===== config.mk =====
export PLATFORM = ihp-sg13g2
export DESIGN_NAME = cdb_writeback_arbiter_flat
export DESIGN_NICKNAME = d
export VERILOG_FILES = /design/src/rtl/cdb_writeback_arbiter_if.sv /design/src/rtl/cdb_writeback_arbiter.sv /design/src/flat_wrapper.sv
export SDC_FILE = /design/constraint.sdc
export NUM_CORES = 2
export LEC_CHECK = 0
export BUFFER_PORTS_ARGS = -buffer_cell sg13g2_buf_2
export CORE_MARGIN = 24
export CORE_UTILIZATION = 35
export DETAILED_ROUTE_END_ITERATION = 10
export SLEW_MARGIN = 30
export SYNTH_ARGS = -nofsm -noshare
export SYNTH_HDL_FRONTEND = slang
export SYNTH_SLANG_ARGS = --single-unit

===== constraint.sdc =====
create_clock -name clk -period 3.1 [get_ports clk]
set_input_delay 0.31 -clock clk [delete_from_list [all_inputs] [get_ports clk]]
set_output_delay 0.31 -clock clk [all_outputs]
set_load 0.01 [all_outputs]

===== src/rtl/cdb_writeback_arbiter_if.sv =====
// Purpose: result-source and CDB-port signal bundle for the writeback arbiter.
// Latency: none, wires only.
// Backpressure: src_ready per source towards the FUs, cdb_stall from the CDB consumers.
interface cdb_writeback_arbiter_if #(
  parameter int N_SRC = 5,
  parameter int N_CDB = 3,
  parameter int RES_W = 64
);
  logic [N_SRC-1:0]               src_valid;
  logic [N_SRC*RES_W-1:0]         src_data;
  logic [N_SRC-1:0]               src_ready;
  logic                           cdb_stall;
  logic [N_CDB-1:0]               cdb_valid;
  logic [N_CDB*RES_W-1:0]         cdb_data;
  logic [N_CDB*$clog2(N_SRC)-1:0] cdb_src;
  logic                           stall_out;

  // Arbiter side.
  modport slave (
    input  src_valid, src_data, cdb_stall,
    output src_ready, cdb_valid, cdb_data, cdb_src, stall_out
  );

  // Functional-unit / CDB-consumer side.
  modport master (
    output src_valid, src_data, cdb_stall,
    input  src_ready, cdb_valid, cdb_data, cdb_src, stall_out
  );
endinterface


===== src/rtl/cdb_writeback_arbiter.sv =====
// Purpose: buffers FU results in 2-entry skid FIFOs and round-robin grants up to N_CDB per cycle onto the CDB.
// Latency: one cycle from enqueue into an empty FIFO to the registered CDB output; no bypass.
// Backpressure: src_ready drops when a FIFO is full; cdb_stall freezes grants and the CDB registers.
module cdb_writeback_arbiter #(
  parameter int N_SRC = 5,
  parameter int N_CDB = 3,
  parameter int RES_W = 64
) (
  input  logic                   clk,
  input  logic                   rst_n,
  input  logic                   flush,
  cdb_writeback_arbiter_if.slave bus
);
  localparam int SRC_W = $clog2(N_SRC);
  localparam int NG_W  = $clog2(N_CDB + 1);

  logic [RES_W-1:0] mem_q [N_SRC][2];
  logic [RES_W-1:0] mem_d [N_SRC][2];
  logic [1:0]       cnt_q [N_SRC];
  logic [1:0]       cnt_d [N_SRC];
  logic [N_SRC-1:0] wr_ptr_q, wr_ptr_d;
  logic [N_SRC-1:0] rd_ptr_q, rd_ptr_d;
  logic [SRC_W-1:0] rr_ptr_q, rr_ptr_d;
  logic [N_CDB-1:0] cdb_valid_q, cdb_valid_d;
  logic [RES_W-1:0] cdb_data_q [N_CDB];
  logic [RES_W-1:0] cdb_data_d [N_CDB];
  logic [SRC_W-1:0] cdb_src_q [N_CDB];
  logic [SRC_W-1:0] cdb_src_d [N_CDB];

  logic [N_SRC-1:0] src_rdy;
  logic [N_SRC-1:0] nonempty;
  logic [RES_W-1:0] src_dat [N_SRC];
  logic [N_SRC-1:0] enq;
  logic [N_SRC-1:0] deq;
  logic [N_CDB-1:0] gnt_vld;
  logic [SRC_W-1:0] gnt_idx [N_CDB];
  logic [SRC_W-1:0] last_idx;

  // Ready and occupancy come from the registered count only; a same-cycle dequeue does not reopen a full FIFO.
  always_comb begin
    for (int i = 0; i < N_SRC; i++) begin
      src_rdy[i]  = (cnt_q[i] != 2'd2);
      nonempty[i] = (cnt_q[i] != 2'd0);
      src_dat[i]  = bus.src_data[i*RES_W +: RES_W];
    end
  end

  assign bus.src_ready = src_rdy;
  assign bus.stall_out = ~(&src_rdy);

  // Rotating scan from rr_ptr: the first N_CDB non-empty sources take ports 0.. in scan order.
  always_comb begin
    logic [SRC_W:0]  sum;
    logic [SRC_W-1:0] idx;
    logic [NG_W-1:0]  ng;
    sum      = '0;
    idx      = '0;
    ng       = '0;
    gnt_vld  = '0;
    last_idx = rr_ptr_q;
    for (int k = 0; k < N_CDB; k++) gnt_idx[k] = '0;
    for (int s = 0; s < N_SRC; s++) begin
      sum = {1'b0, rr_ptr_q} + (SRC_W+1)'(s);
      if (sum >= (SRC_W+1)'(N_SRC)) sum = sum - (SRC_W+1)'(N_SRC);
      idx = sum[SRC_W-1:0];
      if (nonempty[idx] && (ng < NG_W'(N_CDB))) begin
        for (int k = 0; k < N_CDB; k++) begin
          if (NG_W'(k) == ng) begin
            gnt_vld[k] = 1'b1;
            gnt_idx[k] = idx;
          end
        end
        last_idx = idx;
        ng       = ng + NG_W'(1);
      end
    end
  end

  // Next state: flush wins over everything, stall freezes the CDB side but lets enqueues through.
  always_comb begin
    mem_d       = mem_q;
    cnt_d       = cnt_q;
    wr_ptr_d    = wr_ptr_q;
    rd_ptr_d    = rd_ptr_q;
    rr_ptr_d    = rr_ptr_q;
    cdb_valid_d = cdb_valid_q;
    cdb_data_d  = cdb_data_q;
    cdb_src_d   = cdb_src_q;
    enq         = '0;
    deq         = '0;
    if (flush) begin
      for (int i = 0; i < N_SRC; i++) cnt_d[i] = 2'd0;
      wr_ptr_d    = '0;
      rd_ptr_d    = '0;
      cdb_valid_d = '0;
    end else begin
      enq = bus.src_valid & src_rdy;
      if (!bus.cdb_stall) begin
        cdb_valid_d = gnt_vld;
        for (int k = 0; k < N_CDB; k++) begin
          if (gnt_vld[k]) begin
            deq[gnt_idx[k]] = 1'b1;
            cdb_data_d[k]   = mem_q[gnt_idx[k]][rd_ptr_q[gnt_idx[k]]];
            cdb_src_d[k]    = gnt_idx[k];
          end
        end
        if (|gnt_vld) begin
          rr_ptr_d = (last_idx == SRC_W'(N_SRC - 1)) ? '0 : last_idx + SRC_W'(1);
        end
      end
      for (int i = 0; i < N_SRC; i++) begin
        if (enq[i]) begin
          mem_d[i][wr_ptr_q[i]] = src_dat[i];
          wr_ptr_d[i]           = ~wr_ptr_q[i];
        end
        if (deq[i]) rd_ptr_d[i] = ~rd_ptr_q[i];
        cnt_d[i] = cnt_q[i] + {1'b0, enq[i]} - {1'b0, deq[i]};
      end
    end
  end

  // State registers; reset empties every FIFO and clears the CDB outputs.
  always_ff @(posedge clk or negedge rst_n) begin
    if (!rst_n) begin
      for (int i = 0; i < N_SRC; i++) begin
        cnt_q[i]    <= 2'd0;
        mem_q[i][0] <= '0;
        mem_q[i][1] <= '0;
      end
      wr_ptr_q    <= '0;
      rd_ptr_q    <= '0;
      rr_ptr_q    <= '0;
      cdb_valid_q <= '0;
      for (int k = 0; k < N_CDB; k++) begin
        cdb_data_q[k] <= '0;
        cdb_src_q[k]  <= '0;
      end
    end else begin
      mem_q       <= mem_d;
      cnt_q       <= cnt_d;
      wr_ptr_q    <= wr_ptr_d;
      rd_ptr_q    <= rd_ptr_d;
      rr_ptr_q    <= rr_ptr_d;
      cdb_valid_q <= cdb_valid_d;
      cdb_data_q  <= cdb_data_d;
      cdb_src_q   <= cdb_src_d;
    end
  end

  for (genvar k = 0; k < N_CDB; k++) begin : g_out
    assign bus.cdb_data[k*RES_W +: RES_W] = cdb_data_q[k];
    assign bus.cdb_src[k*SRC_W +: SRC_W]  = cdb_src_q[k];
  end
  assign bus.cdb_valid = cdb_valid_q;

  // A source presenting a result into a full FIFO loses it; flag the protocol error.
  for (genvar i = 0; i < N_SRC; i++) begin : g_proto
    a_src_proto: assert property (@(posedge clk) disable iff (!rst_n) !(bus.src_valid[i] && !src_rdy[i]));
  end
endmodule


===== src/flat_wrapper.sv =====
// flat-port wrapper written by rule: the top's interface ports become plain ports
module cdb_writeback_arbiter_flat 
#(
  parameter int N_SRC = 5,
  parameter int N_CDB = 3,
  parameter int RES_W = 64
)
  (clk, rst_n, flush, bus_src_valid, bus_src_data, bus_cdb_stall, bus_src_ready, bus_cdb_valid, bus_cdb_data, bus_cdb_src, bus_stall_out);
  cdb_writeback_arbiter_if #(.N_SRC(N_SRC), .N_CDB(N_CDB), .RES_W(RES_W)) bus_i ();
  input  logic clk;
  input  logic rst_n;
  input  logic flush;
  input wire logic [$bits(bus_i.src_valid)-1:0] bus_src_valid;
  input wire logic [$bits(bus_i.src_data)-1:0] bus_src_data;
  input wire logic [$bits(bus_i.cdb_stall)-1:0] bus_cdb_stall;
  output wire logic [$bits(bus_i.src_ready)-1:0] bus_src_ready;
  output wire logic [$bits(bus_i.cdb_valid)-1:0] bus_cdb_valid;
  output wire logic [$bits(bus_i.cdb_data)-1:0] bus_cdb_data;
  output wire logic [$bits(bus_i.cdb_src)-1:0] bus_cdb_src;
  output wire logic [$bits(bus_i.stall_out)-1:0] bus_stall_out;
  assign bus_i.src_valid = bus_src_valid;
  assign bus_i.src_data = bus_src_data;
  assign bus_i.cdb_stall = bus_cdb_stall;
  assign bus_src_ready = bus_i.src_ready;
  assign bus_cdb_valid = bus_i.cdb_valid;
  assign bus_cdb_data = bus_i.cdb_data;
  assign bus_cdb_src = bus_i.cdb_src;
  assign bus_stall_out = bus_i.stall_out;
  cdb_writeback_arbiter #(.N_SRC(N_SRC), .N_CDB(N_CDB), .RES_W(RES_W)) u_core (.clk(clk), .rst_n(rst_n), .flush(flush), .bus(bus_i));
endmodule

===== ihp-sg13g2_excerpts/config.mk =====
# From ihp-sg13g2/config.mk (excerpt)
# The design's config.mk overrides what is set with ?=.
export DONT_USE_CELLS += \
sg13g2_lgcp_1 \
sg13g2_sighold \
sg13g2_slgcp_1 \
sg13g2_dfrbp_2
export IO_PLACER_V ?= Metal2
export IO_PLACER_H ?= Metal3
export CORE_MARGIN ?= 17.5
export PLACE_DENSITY ?= 0.65
export MIN_ROUTING_LAYER    ?= Metal2
export MAX_ROUTING_LAYER    ?= Metal5

===== ihp-sg13g2_excerpts/tech.lef =====
# From ihp-sg13g2/lef/sg13g2_tech.lef (excerpt)
LAYER Metal1
  TYPE ROUTING ;
  DIRECTION HORIZONTAL ;
  PITCH 0.42 ;
  WIDTH 0.16 ;
END Metal1
LAYER Metal2
  TYPE ROUTING ;
  DIRECTION VERTICAL ;
  PITCH 0.48 ;
  WIDTH 0.20 ;
END Metal2
LAYER Metal3
  TYPE ROUTING ;
  DIRECTION HORIZONTAL ;
  PITCH 0.42 ;
  WIDTH 0.20 ;
END Metal3
LAYER Metal4
  TYPE ROUTING ;
  DIRECTION VERTICAL ;
  PITCH 0.48 ;
  WIDTH 0.20 ;
END Metal4
LAYER Metal5
  TYPE ROUTING ;
  DIRECTION HORIZONTAL ;
  PITCH 0.42 ;
  WIDTH 0.20 ;
END Metal5
# From ihp-sg13g2/lef/sg13g2_stdcell.lef (excerpt)
SITE CoreSite
  CLASS CORE ;
  SIZE 0.48 BY 3.78 ;
END CoreSite

===== ihp-sg13g2_excerpts/setRC.tcl =====
# From ihp-sg13g2/setRC.tcl (excerpt)
# kohm/um and pF/um, for estimates until the routed wires are extracted.
set_layer_rc -layer Metal2 -resistance 2.53519E-03 -capacitance 1.69121E-04
set_layer_rc -layer Metal3 -resistance 1.54329E-03 -capacitance 1.82832E-04
set_layer_rc -layer Metal4 -resistance 6.31424E-04 -capacitance 1.66454E-04
set_layer_rc -layer Metal5 -resistance 6.84051E-04 -capacitance 8.57431E-05
set_wire_rc -signal -resistance 2.07259E-03 -capacitance 1.73072E-04
set_wire_rc -clock -resistance 2.48603E-03 -capacitance 1.44812E-04

===== ihp-sg13g2_excerpts/cells.lib =====
/* An excerpt, not the whole library; the values are those that the flow read. It holds, for a
   selection of cell families, the type with the most total area after synthesis. Some cells of the
   worst setup path after layout are included. Delay tables are given for some arcs of that path,
   cut to the rows and columns near its slews and loads. Of an arc's conditions, only those that set
   its delay on the path are kept. The other tables are samples, cut to their first index points.
   Everything else is left out. */
/* ihp-sg13g2/lib/sg13g2_stdcell_typ_1p20V_25C.lib */
library (sg13g2_stdcell_typ_1p20V_25C) {
  delay_model : table_lookup;
  capacitive_load_unit (1,pf);
  leakage_power_unit : "1pW";
  time_unit : "1ns";
  voltage_unit : "1V";
  nom_temperature : 25;
  nom_voltage : 1.2;
  operating_conditions (sg13g2_stdcell_typ_1p20V_25C) {
    process : 1;
    temperature : 25;
    voltage : 1.2;
  }
  lu_table_template (TIMING_DELAY_7x7ds1) {
    variable_1 : input_net_transition;
    variable_2 : total_output_net_capacitance;
  }
  power_lut_template (passive_POWER_7x1ds1) {
    variable_1 : input_transition_time;
  }
  cell (sg13g2_a22oi_1) {
    area : 10.8486;
    pin (Y) {
      direction : "output";
      function : "!((A1*A2)+(B1*B2))";
      timing () {
        related_pin : "B1";
        timing_sense : negative_unate;
        timing_type : combinational;
        when : "(A1 * !A2)";
        cell_rise (TIMING_DELAY_7x7ds1) {
          index_1 ("0.0186, 0.0966");
          index_2 ("0.001, 0.0234");
          values ( \
            "0.0570122, 0.189285", \
            "0.0875936, 0.225227" \
          );
        }
      }
    }
    pin (A1) {
      direction : "input";
      capacitance : 0.00310361;
    }
    pin (A2) {
      direction : "input";
      capacitance : 0.00309569;
    }
    pin (B1) {
      direction : "input";
      capacitance : 0.00303787;
    }
    pin (B2) {
      direction : "input";
      capacitance : 0.00301539;
    }
  }
  cell (sg13g2_buf_4) {
    area : 14.5152;
    pin (X) {
      direction : "output";
      function : "A";
      timing () {
        related_pin : "A";
        timing_sense : positive_unate;
        timing_type : combinational;
        cell_rise (TIMING_DELAY_7x7ds1) {
          index_1 ("0.0186, 0.0966");
          index_2 ("0.001, 0.0936");
          values ( \
            "0.0708627, 0.146472", \
            "0.112562, 0.189354" \
          );
        }
      }
    }
    pin (A) {
      direction : "input";
      capacitance : 0.00370215;
    }
  }
  cell (sg13g2_dfrbpq_1) {
    area : 48.9888;
    cell_leakage_power : 510.516;
    pin (Q) {
      direction : "output";
      function : "IQ";
      timing () {
        related_pin : "CLK";
        timing_sense : non_unate;
        timing_type : rising_edge;
        cell_rise (TIMING_DELAY_7x7ds1) {
          index_1 ("0.0186, 0.0966, 0.174");
          index_2 ("0.001, 0.0234");
          values ( \
            "0.156312, 0.221556", \
            "0.193883, 0.259702", \
            "0.219552, 0.28525" \
          );
        }
      }
    }
    pin (CLK) {
      direction : "input";
      capacitance : 0.00276968;
      internal_power () {
        rise_power (passive_POWER_7x1ds1) {
          index_1 ("0.0186, 0.0966, 0.174");
          values ( \
            "0.0110468, 0.0106605, 0.0106869" \
          );
        }
      }
    }
    pin (D) {
      direction : "input";
      capacitance : 0.00141962;
    }
    pin (RESET_B) {
      direction : "input";
      capacitance : 0.00508666;
    }
    ff (IQ,IQN) {
      clear : "RESET_B'";
      clocked_on : "CLK";
      next_state : "D";
    }
  }
  cell (sg13g2_mux2_1) {
    area : 18.144;
    cell_leakage_power : 246.339;
    pin (X) {
      direction : "output";
      function : "(!S*A0)+(S*A1)";
    }
    pin (A0) {
      direction : "input";
      capacitance : 0.00278055;
    }
    pin (A1) {
      direction : "input";
      capacitance : 0.00288461;
    }
    pin (S) {
      direction : "input";
      capacitance : 0.00505031;
    }
  }
  cell (sg13g2_nand2_1) {
    area : 7.2576;
    cell_leakage_power : 81.2456;
    pin (Y) {
      direction : "output";
      function : "!(A*B)";
      timing () {
        related_pin : "B";
        timing_sense : negative_unate;
        timing_type : combinational;
        cell_rise (TIMING_DELAY_7x7ds1) {
          index_1 ("0.0186, 0.0966");
          index_2 ("0.0234, 0.039");
          values ( \
            "0.090237, 0.133536", \
            "0.133473, 0.178013" \
          );
        }
      }
    }
    pin (A) {
      direction : "input";
      capacitance : 0.00288593;
    }
    pin (B) {
      direction : "input";
      capacitance : 0.00297812;
    }
  }
  cell (sg13g2_xnor2_1) {
    area : 14.5152;
    pin (Y) {
      direction : "output";
      function : "!(A^B)";
      timing () {
        related_pin : "B";
        timing_sense : non_unate;
        timing_type : combinational;
        cell_rise (TIMING_DELAY_7x7ds1) {
          index_1 ("0.0186, 0.0966, 0.174");
          index_2 ("0.001, 0.0234");
          values ( \
            "0.04714, 0.18021", \
            "0.0754391, 0.216223", \
            "0.0931871, 0.250497" \
          );
        }
      }
    }
    pin (A) {
      direction : "input";
      capacitance : 0.00562179;
    }
    pin (B) {
      direction : "input";
      capacitance : 0.00508831;
    }
  }
}

After elaboration in Yosys (flattened, before gate mapping)

Cells that the tools add are included.

Add/sub/neg operators: 23
Multipliers: 0
Div/mod/pow operators: 0
Order comparisons: 36
Equal/unequal tests: 15
Shifts and indexed selects: 0
Mux-type cells: 128
Bitwise operators: 27
Reduce and logical (&&, ||, !) cells: 42

Operators by type and width:

| kind                                                              | number |
|---|---|
| binary-select mux 128 bit (select 3 bit)                          | 3 |
| 2-to-1 mux 64 bit                                                 | 14 |
| 2-to-1 mux 128 bit                                                | 6 |
| bitwise mux 128 bit                                               | 5 |
| demux 64 bit (select 1 bit)                                       | 5 |
| 2-to-1 mux 3 bit                                                  | 30 |
| 2-to-1 mux 5 bit                                                  | 11 |
| 2-to-1 mux 9 bit                                                  | 4 |
| 2-to-1 mux 1 bit                                                  | 35 |
| < comparator 3 x 4 -> 1 bit, second input constant                | 8 |
| nonzero test 2 bit                                                | 15 |
| binary-select mux 1 bit (select 3 bit)                            | 8 |
| greater-or-equal comparator 2 bit, second input constant          | 8 |
| greater-or-equal comparator 4 x 3 -> 1 bit, second input constant | 4 |
| inverter 1 -> 2 bit                                               | 8 |
| subtractor 3 bit, second input constant                           | 5 |
| inverter 1 bit                                                    | 13 |
| greater-or-equal comparator 4 bit, second input constant          | 3 |
| logical AND 1 bit                                                 | 12 |
| inequality test 2 bit, second input constant                      | 6 |
| inverter 3 -> 4 bit                                               | 3 |
| AND reduction 3 bit                                               | 4 |
| adder 2 x 1 -> 2 bit                                              | 5 |
| < comparator 2 x 1 -> 1 bit, second input constant                | 5 |
| other kinds (25)                                                  | 51 |

Register bits after elaboration: 867
Latch bits: 0
RAM bits: 0
Bits in read-only memories: 0
Input bits: 329
Output and inout port bits: 210
Word-level logic and storage cells: 304
Memories: 0

Logic depth before layout (Yosys ltp)

Depth after elaboration: 34
Mapped depth: 21
Mapped depth without buffers: 12

Worst setup path before layout

OpenSTA, ideal clock, no wires.

Path kind: reg2reg
Start: register u_core.rr_ptr_q[2]
End: register u_core.cdb_data_q (netlist bit u_core.bus.cdb_data[101])
Setup time: 119 ps
Data arrival time: 2176 ps
Required time: 2981 ps
Setup slack: 805 ps
Stages on the path, launching flop included: 20
Buffers on the path: 8
Period minus slack after synthesis: 2295 ps
Cell sequence: dfrbpq_1 > buf_8 > nor2b_1 > buf_4 > a221oi_1 > a22oi_1 > buf_4 > buf_8 > nand3_1 > nand3_1 > a221oi_1 > buf_8 > mux4_1 > a21o_1 > buf_4 > nor2_2 > buf_8 > buf_16 > nand3_1 > nand3_1

Word-level cells in the longest chain between the ends: 24
Elaborated cells on any way between the ends: 75
Those cells by class: add/sub: 12; order compare: 9; eq/ne: 4; mux: 43; bitwise: 2; reduce/logical: 5

RTL lines:

| what                                                                  | RTL line                                                 | RTL |
|---|---|---|
| from (decl)                                                           | cdb_writeback_arbiter.sv:23                              | `logic [SRC_W-1:0] rr_ptr_q, rr_ptr_d;` |
| from (signal assigned)                                                | cdb_writeback_arbiter.sv:143                             | `rr_ptr_q <= rr_ptr_d;` |
| subtractor 3 bit or greater-or-equal comparator 3 bit (tied branches) | cdb_writeback_arbiter.sv:64                              | `if (sum >= (SRC_W+1)'(N_SRC)) sum = sum - (SRC_W+1)'(N_SRC);` |
| 2-to-1 mux 3 bit                                                      | cdb_writeback_arbiter.sv:64                              |  |
| binary-select mux 1 bit (select 3 bit)                                | cdb_writeback_arbiter.sv:66                              | `if (nonempty[idx] && (ng < NG_W'(N_CDB))) begin` |
| 2-to-1 mux 1 bit (not written as such)                                | cdb_writeback_arbiter.sv:66                              |  |
| 2-to-1 mux 1 bit                                                      | cdb_writeback_arbiter.sv:66                              |  |
| < comparator 1 x 2 -> 1 bit                                           | cdb_writeback_arbiter.sv:66                              |  |
| logical AND 1 bit                                                     | cdb_writeback_arbiter.sv:66                              |  |
| 2-to-1 mux 2 bit                                                      | cdb_writeback_arbiter.sv:66                              |  |
| [... 5 more ...]                                                      | --                                                       |  |
| 2-to-1 mux 2 bit                                                      | cdb_writeback_arbiter.sv:66                              |  |
| < comparator 2 bit or == test 1 x 2 -> 1 bit (tied branches)          | cdb_writeback_arbiter.sv:66, cdb_writeback_arbiter.sv:68 |  |
| logical AND 1 bit or 2-to-1 mux 3 bit (tied branches)                 | cdb_writeback_arbiter.sv:66, cdb_writeback_arbiter.sv:68 |  |
| 2-to-1 mux 9 bit                                                      | cdb_writeback_arbiter.sv:66                              |  |
| inverter 3 -> 4 bit (not written as such)                             | cdb_writeback_arbiter.sv:103                             | `cdb_data_d[k] = mem_q[gnt_idx[k]][rd_ptr_q[gnt_idx[k]]];` |
| binary-select mux 128 bit (select 3 bit)                              | cdb_writeback_arbiter.sv:103                             |  |
| 2-to-1 mux 128 bit (not written as such) (2 in series)                | cdb_writeback_arbiter.sv:103                             |  |
| 2-to-1 mux 64 bit (not written as such) (3 in series)                 | cdb_writeback_arbiter.sv:103                             |  |
| to (signal assigned)                                                  | cdb_writeback_arbiter.sv:145                             | `cdb_data_q <= cdb_data_d;` |
| to (decl)                                                             | cdb_writeback_arbiter.sv:25                              | `logic [RES_W-1:0] cdb_data_q [N_CDB];` |

Several ways; a longest one is shown, not always the timed one. The select of a mux whose other input is x is not followed.
A chain may end at the register's enable or synchronous reset.

Final worst setup path

Start: register u_core.rr_ptr_q[0]
End: register u_core.cdb_data_q (netlist bit u_core.bus.cdb_data[61])

Word-level cells in the longest chain between the ends: 24
Elaborated cells on any way between the ends: 77
Those cells by class: add/sub: 12; order compare: 9; mux: 45; bitwise: 2; reduce/logical: 9

RTL lines:

| what                                                                  | RTL line |
|---|---|
| subtractor 3 bit or greater-or-equal comparator 3 bit (tied branches) | cdb_writeback_arbiter.sv:64 |
| 2-to-1 mux 3 bit                                                      | cdb_writeback_arbiter.sv:64 |
| binary-select mux 1 bit (select 3 bit)                                | cdb_writeback_arbiter.sv:66 |
| 2-to-1 mux 1 bit (not written as such)                                | cdb_writeback_arbiter.sv:66 |
| 2-to-1 mux 1 bit                                                      | cdb_writeback_arbiter.sv:66 |
| < comparator 1 x 2 -> 1 bit                                           | cdb_writeback_arbiter.sv:66 |
| logical AND 1 bit                                                     | cdb_writeback_arbiter.sv:66 |
| 2-to-1 mux 2 bit                                                      | cdb_writeback_arbiter.sv:66 |
| [... 5 more ...]                                                      | -- |
| 2-to-1 mux 2 bit                                                      | cdb_writeback_arbiter.sv:66 |
| < comparator 2 bit or zero test 2 bit (tied branches)                 | cdb_writeback_arbiter.sv:66, cdb_writeback_arbiter.sv:68 |
| logical AND 1 bit or 2-to-1 mux 3 bit (tied branches)                 | cdb_writeback_arbiter.sv:66, cdb_writeback_arbiter.sv:68 |
| 2-to-1 mux 9 bit                                                      | cdb_writeback_arbiter.sv:66 |
| inverter 3 -> 4 bit (not written as such)                             | cdb_writeback_arbiter.sv:103 |
| binary-select mux 128 bit (select 3 bit)                              | cdb_writeback_arbiter.sv:103 |
| 2-to-1 mux 128 bit (not written as such) (2 in series)                | cdb_writeback_arbiter.sv:103 |
| 2-to-1 mux 64 bit (not written as such) (3 in series)                 | cdb_writeback_arbiter.sv:103 |

Several ways; a longest one is shown, not always the timed one. The select of a mux whose other input is x is not followed.

Cells and area after synthesis, for the excerpt's cell types

Cells by type:

| cell             | number | area of all instances (sq um) |
|---|---|---|
| dfrbpq_1         | 867    | 42473.3 |
| mux2_1           | 1153   | 20920.0 |
| nand2_1          | 450    | 3265.9 |
| a22oi_1          | 192    | 2082.9 |
| buf_4            | 82     | 1190.2 |
| xnor2_1          | 19     | 275.8 |
| other types (31) | 1869   | 22485.9 |
| total            | 4632   | 92694.1 |

Worst setup path after layout, arc by arc

Extracted parasitics: loads include the wires, and delays are computed at the effective capacitance, not at the whole load.

Path kind: reg2reg
Clock arrival at the launching flip-flop: 0.4098 ns

Arc by arc:

| cell     | arc      | edge in and out | wire delay to the input (ns) | input transition (ns) | load capacitance (pF) | arc delay (ns) | arrival at the output (ns) |
|---|---|---|---|---|---|---|---|
| dfrbpq_1 | CLK to Q | rise to rise    | 0.0000                       | 0.0267                | 0.0173                | 0.2077         | 0.6175 |
| buf_4    | A to X   | rise to rise    | 0.0001                       | 0.0781                | 0.0330                | 0.1290         | 0.7465 |
| xnor2_1  | B to Y   | rise to rise    | 0.0004                       | 0.0496                | 0.0226                | 0.1896         | 0.9366 |
| nand2_2  | B to Y   | rise to fall    | 0.0003                       | 0.2099                | 0.0126                | 0.1097         | 1.0466 |
| a22oi_1  | B1 to Y  | fall to rise    | 0.0001                       | 0.0885                | 0.0160                | 0.1760         | 1.2227 |
| buf_2    | A to X   | rise to rise    | 0.0003                       | 0.1697                | 0.0242                | 0.1529         | 1.3759 |
| buf_2    | A to X   | rise to rise    | 0.0004                       | 0.0627                | 0.0272                | 0.1176         | 1.4939 |
| buf_1    | A to X   | rise to rise    | 0.0002                       | 0.0656                | 0.0197                | 0.1247         | 1.6188 |
| and2_1   | A to X   | rise to rise    | 0.0001                       | 0.0879                | 0.0226                | 0.1619         | 1.7808 |
| nand3b_1 | B to Y   | rise to fall    | 0.0003                       | 0.1030                | 0.0074                | 0.1242         | 1.9054 |
| nand2_1  | B to Y   | fall to rise    | 0.0001                       | 0.0939                | 0.0290                | 0.1478         | 2.0532 |
| buf_2    | A to X   | rise to rise    | 0.0003                       | 0.1326                | 0.0845                | 0.2260         | 2.2795 |
| buf_1    | A to X   | rise to rise    | 0.0052                       | 0.1784                | 0.0428                | 0.2252         | 2.5099 |
| mux2_1   | S to X   | rise to fall    | 0.0010                       | 0.1799                | 0.0043                | 0.2042         | 2.7152 |
| mux4_1   | A2 to X  | fall to fall    | 0.0000                       | 0.0395                | 0.0084                | 0.2053         | 2.9204 |
| nor2b_1  | B_N to Y | fall to fall    | 0.0001                       | 0.0551                | 0.0034                | 0.0804         | 3.0009 |
| a21oi_1  | B1 to Y  | fall to rise    | 0.0000                       | 0.0299                | 0.0199                | 0.1617         | 3.1626 |
| o21ai_1  | A2 to Y  | rise to fall    | 0.0006                       | 0.1859                | 0.0048                | 0.0976         | 3.2609 |

Data arrival time: 3.2609 ns
Required time: 3.3826 ns
Setup slack: 0.1217 ns

==> results.sh <==
export IMPL_status="finished, violations left"
export IMPL_violations="max-fanout violations"
export IMPL_tap_cells=0
export IMPL_grt_max_degree=17
export IMPL_cts_sinks=867
export IMPL_crit_slowest_cell="buf_2"
export IMPL_insertion_delay_ps=410
export IMPL_antenna_found_initial=4
export IMPL_drt_total_wl_mm=292.0
export IMPL_synth_area_leaders="dfrbpq_1 46%, mux2_1 23%, mux4_1 6.8%"
export IMPL_syn_inst=4632
export IMPL_ys_types=37
export IMPL_ys_flop_type="dfrbpq_1"
export IMPL_cts_htree_levels=4
export IMPL_grt_pass1_wl_mm=398.9
export IMPL_crit_type="reg2reg"
export IMPL_wl_per_cell_um=48.95
export IMPL_worst_ep_arrival_time_ps=3260
export IMPL_cts_buffer_depth=3
export IMPL_ys_ff_latch=867
export IMPL_yosys_top_cells_count="1153 x mux2_1, 867 x dfrbpq_1, 450 x nand2_1, 307 x o21ai_1, 274 x a21oi_1"
export IMPL_drc=0
export IMPL_cp_end_kind="flip-flop"
export IMPL_drv_fanout=1
export IMPL_place_congestion=0.5694
export IMPL_cp_data_required_time_ps=3380
export IMPL_max_cap_violations=0
export IMPL_hold_slack_ps=137.6
export IMPL_fill_cells=15300
export IMPL_grt_overflow_total=0
export IMPL_max_freq_mhz=335.8
export IMPL_initial_utilization_pct=35.30
export IMPL_path_cells="buf_4 -> xnor2_1 -> nand2_2 -> a22oi_1 -> buf_2 -> buf_2 -> buf_1 -> and2_1 -> nand3b_1 -> nand2_1 -> buf_2 -> buf_1 -> mux2_1 -> mux4_1 -> nor2b_1 -> a21oi_1 -> o21ai_1"
export IMPL_ios=539
export IMPL_track_usage_pct=11.35
export IMPL_synth_top_area_cell="dfrbpq_1"
export IMPL_drt_iter0_markers=3456
export IMPL_core_area_mm2=0.2626
export IMPL_layout_min_cycle_time_ps=2978
export IMPL_synth_area_mm2=0.09270
export IMPL_nNetsFinal=6291
export IMPL_finalHoldViolations=0
export IMPL_drv_slew=0
export IMPL_fin_area_mm2=0.1103
export IMPL_cts_clk_slew_worst_paths_ps=30
export IMPL_dieArea_mm2=0.3166
export IMPL_hpwlAfterDp_mm=229.9
export IMPL_tritoncts="done"
export IMPL_antenna_left=0
export IMPL_rows=135
export IMPL_skew_ps=51.51
export IMPL_hp_class="in2reg"
export IMPL_ff2ff_setup_slack_ps=120
export IMPL_startpoint_type="flip-flop"
export IMPL_synthToLayoutAreaGrowth_pct=18.97
export IMPL_max_slew_worst_pin_slew_ps=1017
export IMPL_cp_top_family="buffers and inverters"
export IMPL_yosysMostFrequentCell="mux2_1"
export IMPL_ys_seq_area_share_pct=45.82
export IMPL_grt_pass1_vias=43570
export IMPL_maxSlewHeadroom_pct=59.45
export IMPL_yosysWarnings=1
export IMPL_crit_fanout=8
export IMPL_crit_top_cell="buf_2"
export IMPL_numCtsBuffers=126
export IMPL_die_width_um=562.6
export IMPL_crit_buf_inv=6
export IMPL_dr_pass1_iters=5
export IMPL_finalCritPeriodShare_pct=96.07
export IMPL_vias_per_cell=7.453
export IMPL_fp_dieH_um=562.6
export IMPL_place_area_mm2=0.09990
export IMPL_slowest_delay_ps=230
export IMPL_syn_nets=4961
export IMPL_vias=44470
export IMPL_portBuffers=538
export IMPL_cts_root_buf="buf_16"
export IMPL_yosysTopAreaCellShare_pct=45.82
export IMPL_synth_avg_cell_area_um2=20.01
export IMPL_setup_violations=0
export IMPL_layout_drive_gt1_share_pct=16.36
-- metrics by stage --
step	setup slack (ps)	TNS (ps)	utilization (%)	std cells
finish	121.7	0	42.00	5966
global route	-61.43	-1624	42.00	5965
CTS	4.223	0	40.43	5718
detailed placement	-313.9	-9064	38.05	5561
global placement	-305.8	-8701	38.05	5561
floorplan	805.2	0	-	4632
-- final timing paths --
check | depth (start not counted) | startpoint | end
worst max-delay path | 17 | u_core.rr_ptr_q[0] | u_core.bus.cdb_data[61]
max in group asynchronous | 6 | rst_n | u_core.mem_q[286]
min in group asynchronous | 2 | rst_n | u_core.bus.cdb_data[127]
worst max register to register | 17 | u_core.rr_ptr_q[0] | u_core.bus.cdb_data[61]
worst min register to register | 2 | u_core.bus.cdb_data[159] | u_core.bus.cdb_data[159]
worst min-delay path | 2 | bus_src_data[289] | u_core.mem_q[97]
-- area by class of cell --
type,instances,area (µm²),area share [%]
clock inverters,2,16.33,0.01481
multi-input cells,3278,45260,41.04
repair buffers,1683,16630,15.08
diodes,1,5.443,0.004936
inverters,6,38.10,0.03455
clock buffers,129,5851,5.306
flip-flops and latches,867,42480,38.52
-- timing repair --
item / 4_1_cts / 5_1_grt
setup buffers: 8 / 34
hold buffers: 18 / 213
endpoints found under the hold margin: 29 / 403
endpoints found under the setup margin: 88 / 209
pin swaps: 4 / 21
gates cloned: 0 / 0
resized for setup: 4 / 109
-- cell usage in the layout (no fill, tap or decap), drive strengths merged --
| cell | n |
|---|---|
| buf | 1581 |
| mux2 | 1153 |
| dfrbpq | 867 |
| nand2 | 454 |
| o21ai | 307 |
| a21oi | 276 |
| dlygate4sd3 | 231 |
| a22oi | 192 |
| mux4 | 165 |
| nor2 | 157 |
| nand3 | 131 |
| nor3 | 97 |
| nor2b | 66 |
| a221oi | 49 |
| nand2b | 40 |
| a21o | 29 |
| and3 | 22 |
| nor4 | 20 |
| xnor2 | 19 |
| nand3b | 18 |
| and2 | 18 |
| nand4 | 17 |
| or2 | 16 |
| or4 | 14 |
| xor2 | 9 |
| inv | 8 |
| and4 | 5 |
| or3 | 4 |
| antennanp | 1 |
-- worst reg2reg max path: stages (launching register included) --
cell	delay, ps
dfrbpq_1	210
buf_4	130
xnor2_1	190
nand2_2	110
a22oi_1	180
buf_2	150
buf_2	120
buf_1	120
and2_1	160
nand3b_1	120
nand2_1	150
buf_2	230
buf_1	230
mux2_1	210
mux4_1	210
nor2b_1	80
a21oi_1	160
o21ai_1	100
-- layer usage --
| metal | wire length [µm] | vias to the layer above | global-route usage [%] | share of wire [%] |
|---|---|---|---|---|
| Metal1 | - | 20520 | - | - |
| Metal4 | 17530 | 54 | 0.8604 | 6.0 |
| Metal3 | 139400 | 2059 | 19.71 | 48 |
| Metal2 | 134400 | 21840 | 25.31 | 46 |
| Metal5 | 664 | - | 0.05813 | 0.23 |
-- registers in the layout (all words and copies together), names as in the netlist --
name and flops:
u_core.mem_q 640, u_core.bus.cdb_data 192, u_core.cnt_q 10, u_core.bus.cdb_src 9, u_core.rd_ptr_q 5, u_core.wr_ptr_q 5, u_core.bus.cdb_valid 3, u_core.rr_ptr_q 3
-- cell families (layout without fill, tap and decap cells) --
group,count (synthesis),after routing,synth area share [%]
compound gates,853,853,9.129
mux,1318,1318,29.35
simple gates,1079,1079,9.764
xor+xnor,28,28,0.4385
buf+inv,487,1820,5.496
other cells,0,1,0
flops,867,867,45.82
Power is not shown: default switching activity piles up to over one toggle a cycle in this logic, so the estimate is an artifact.
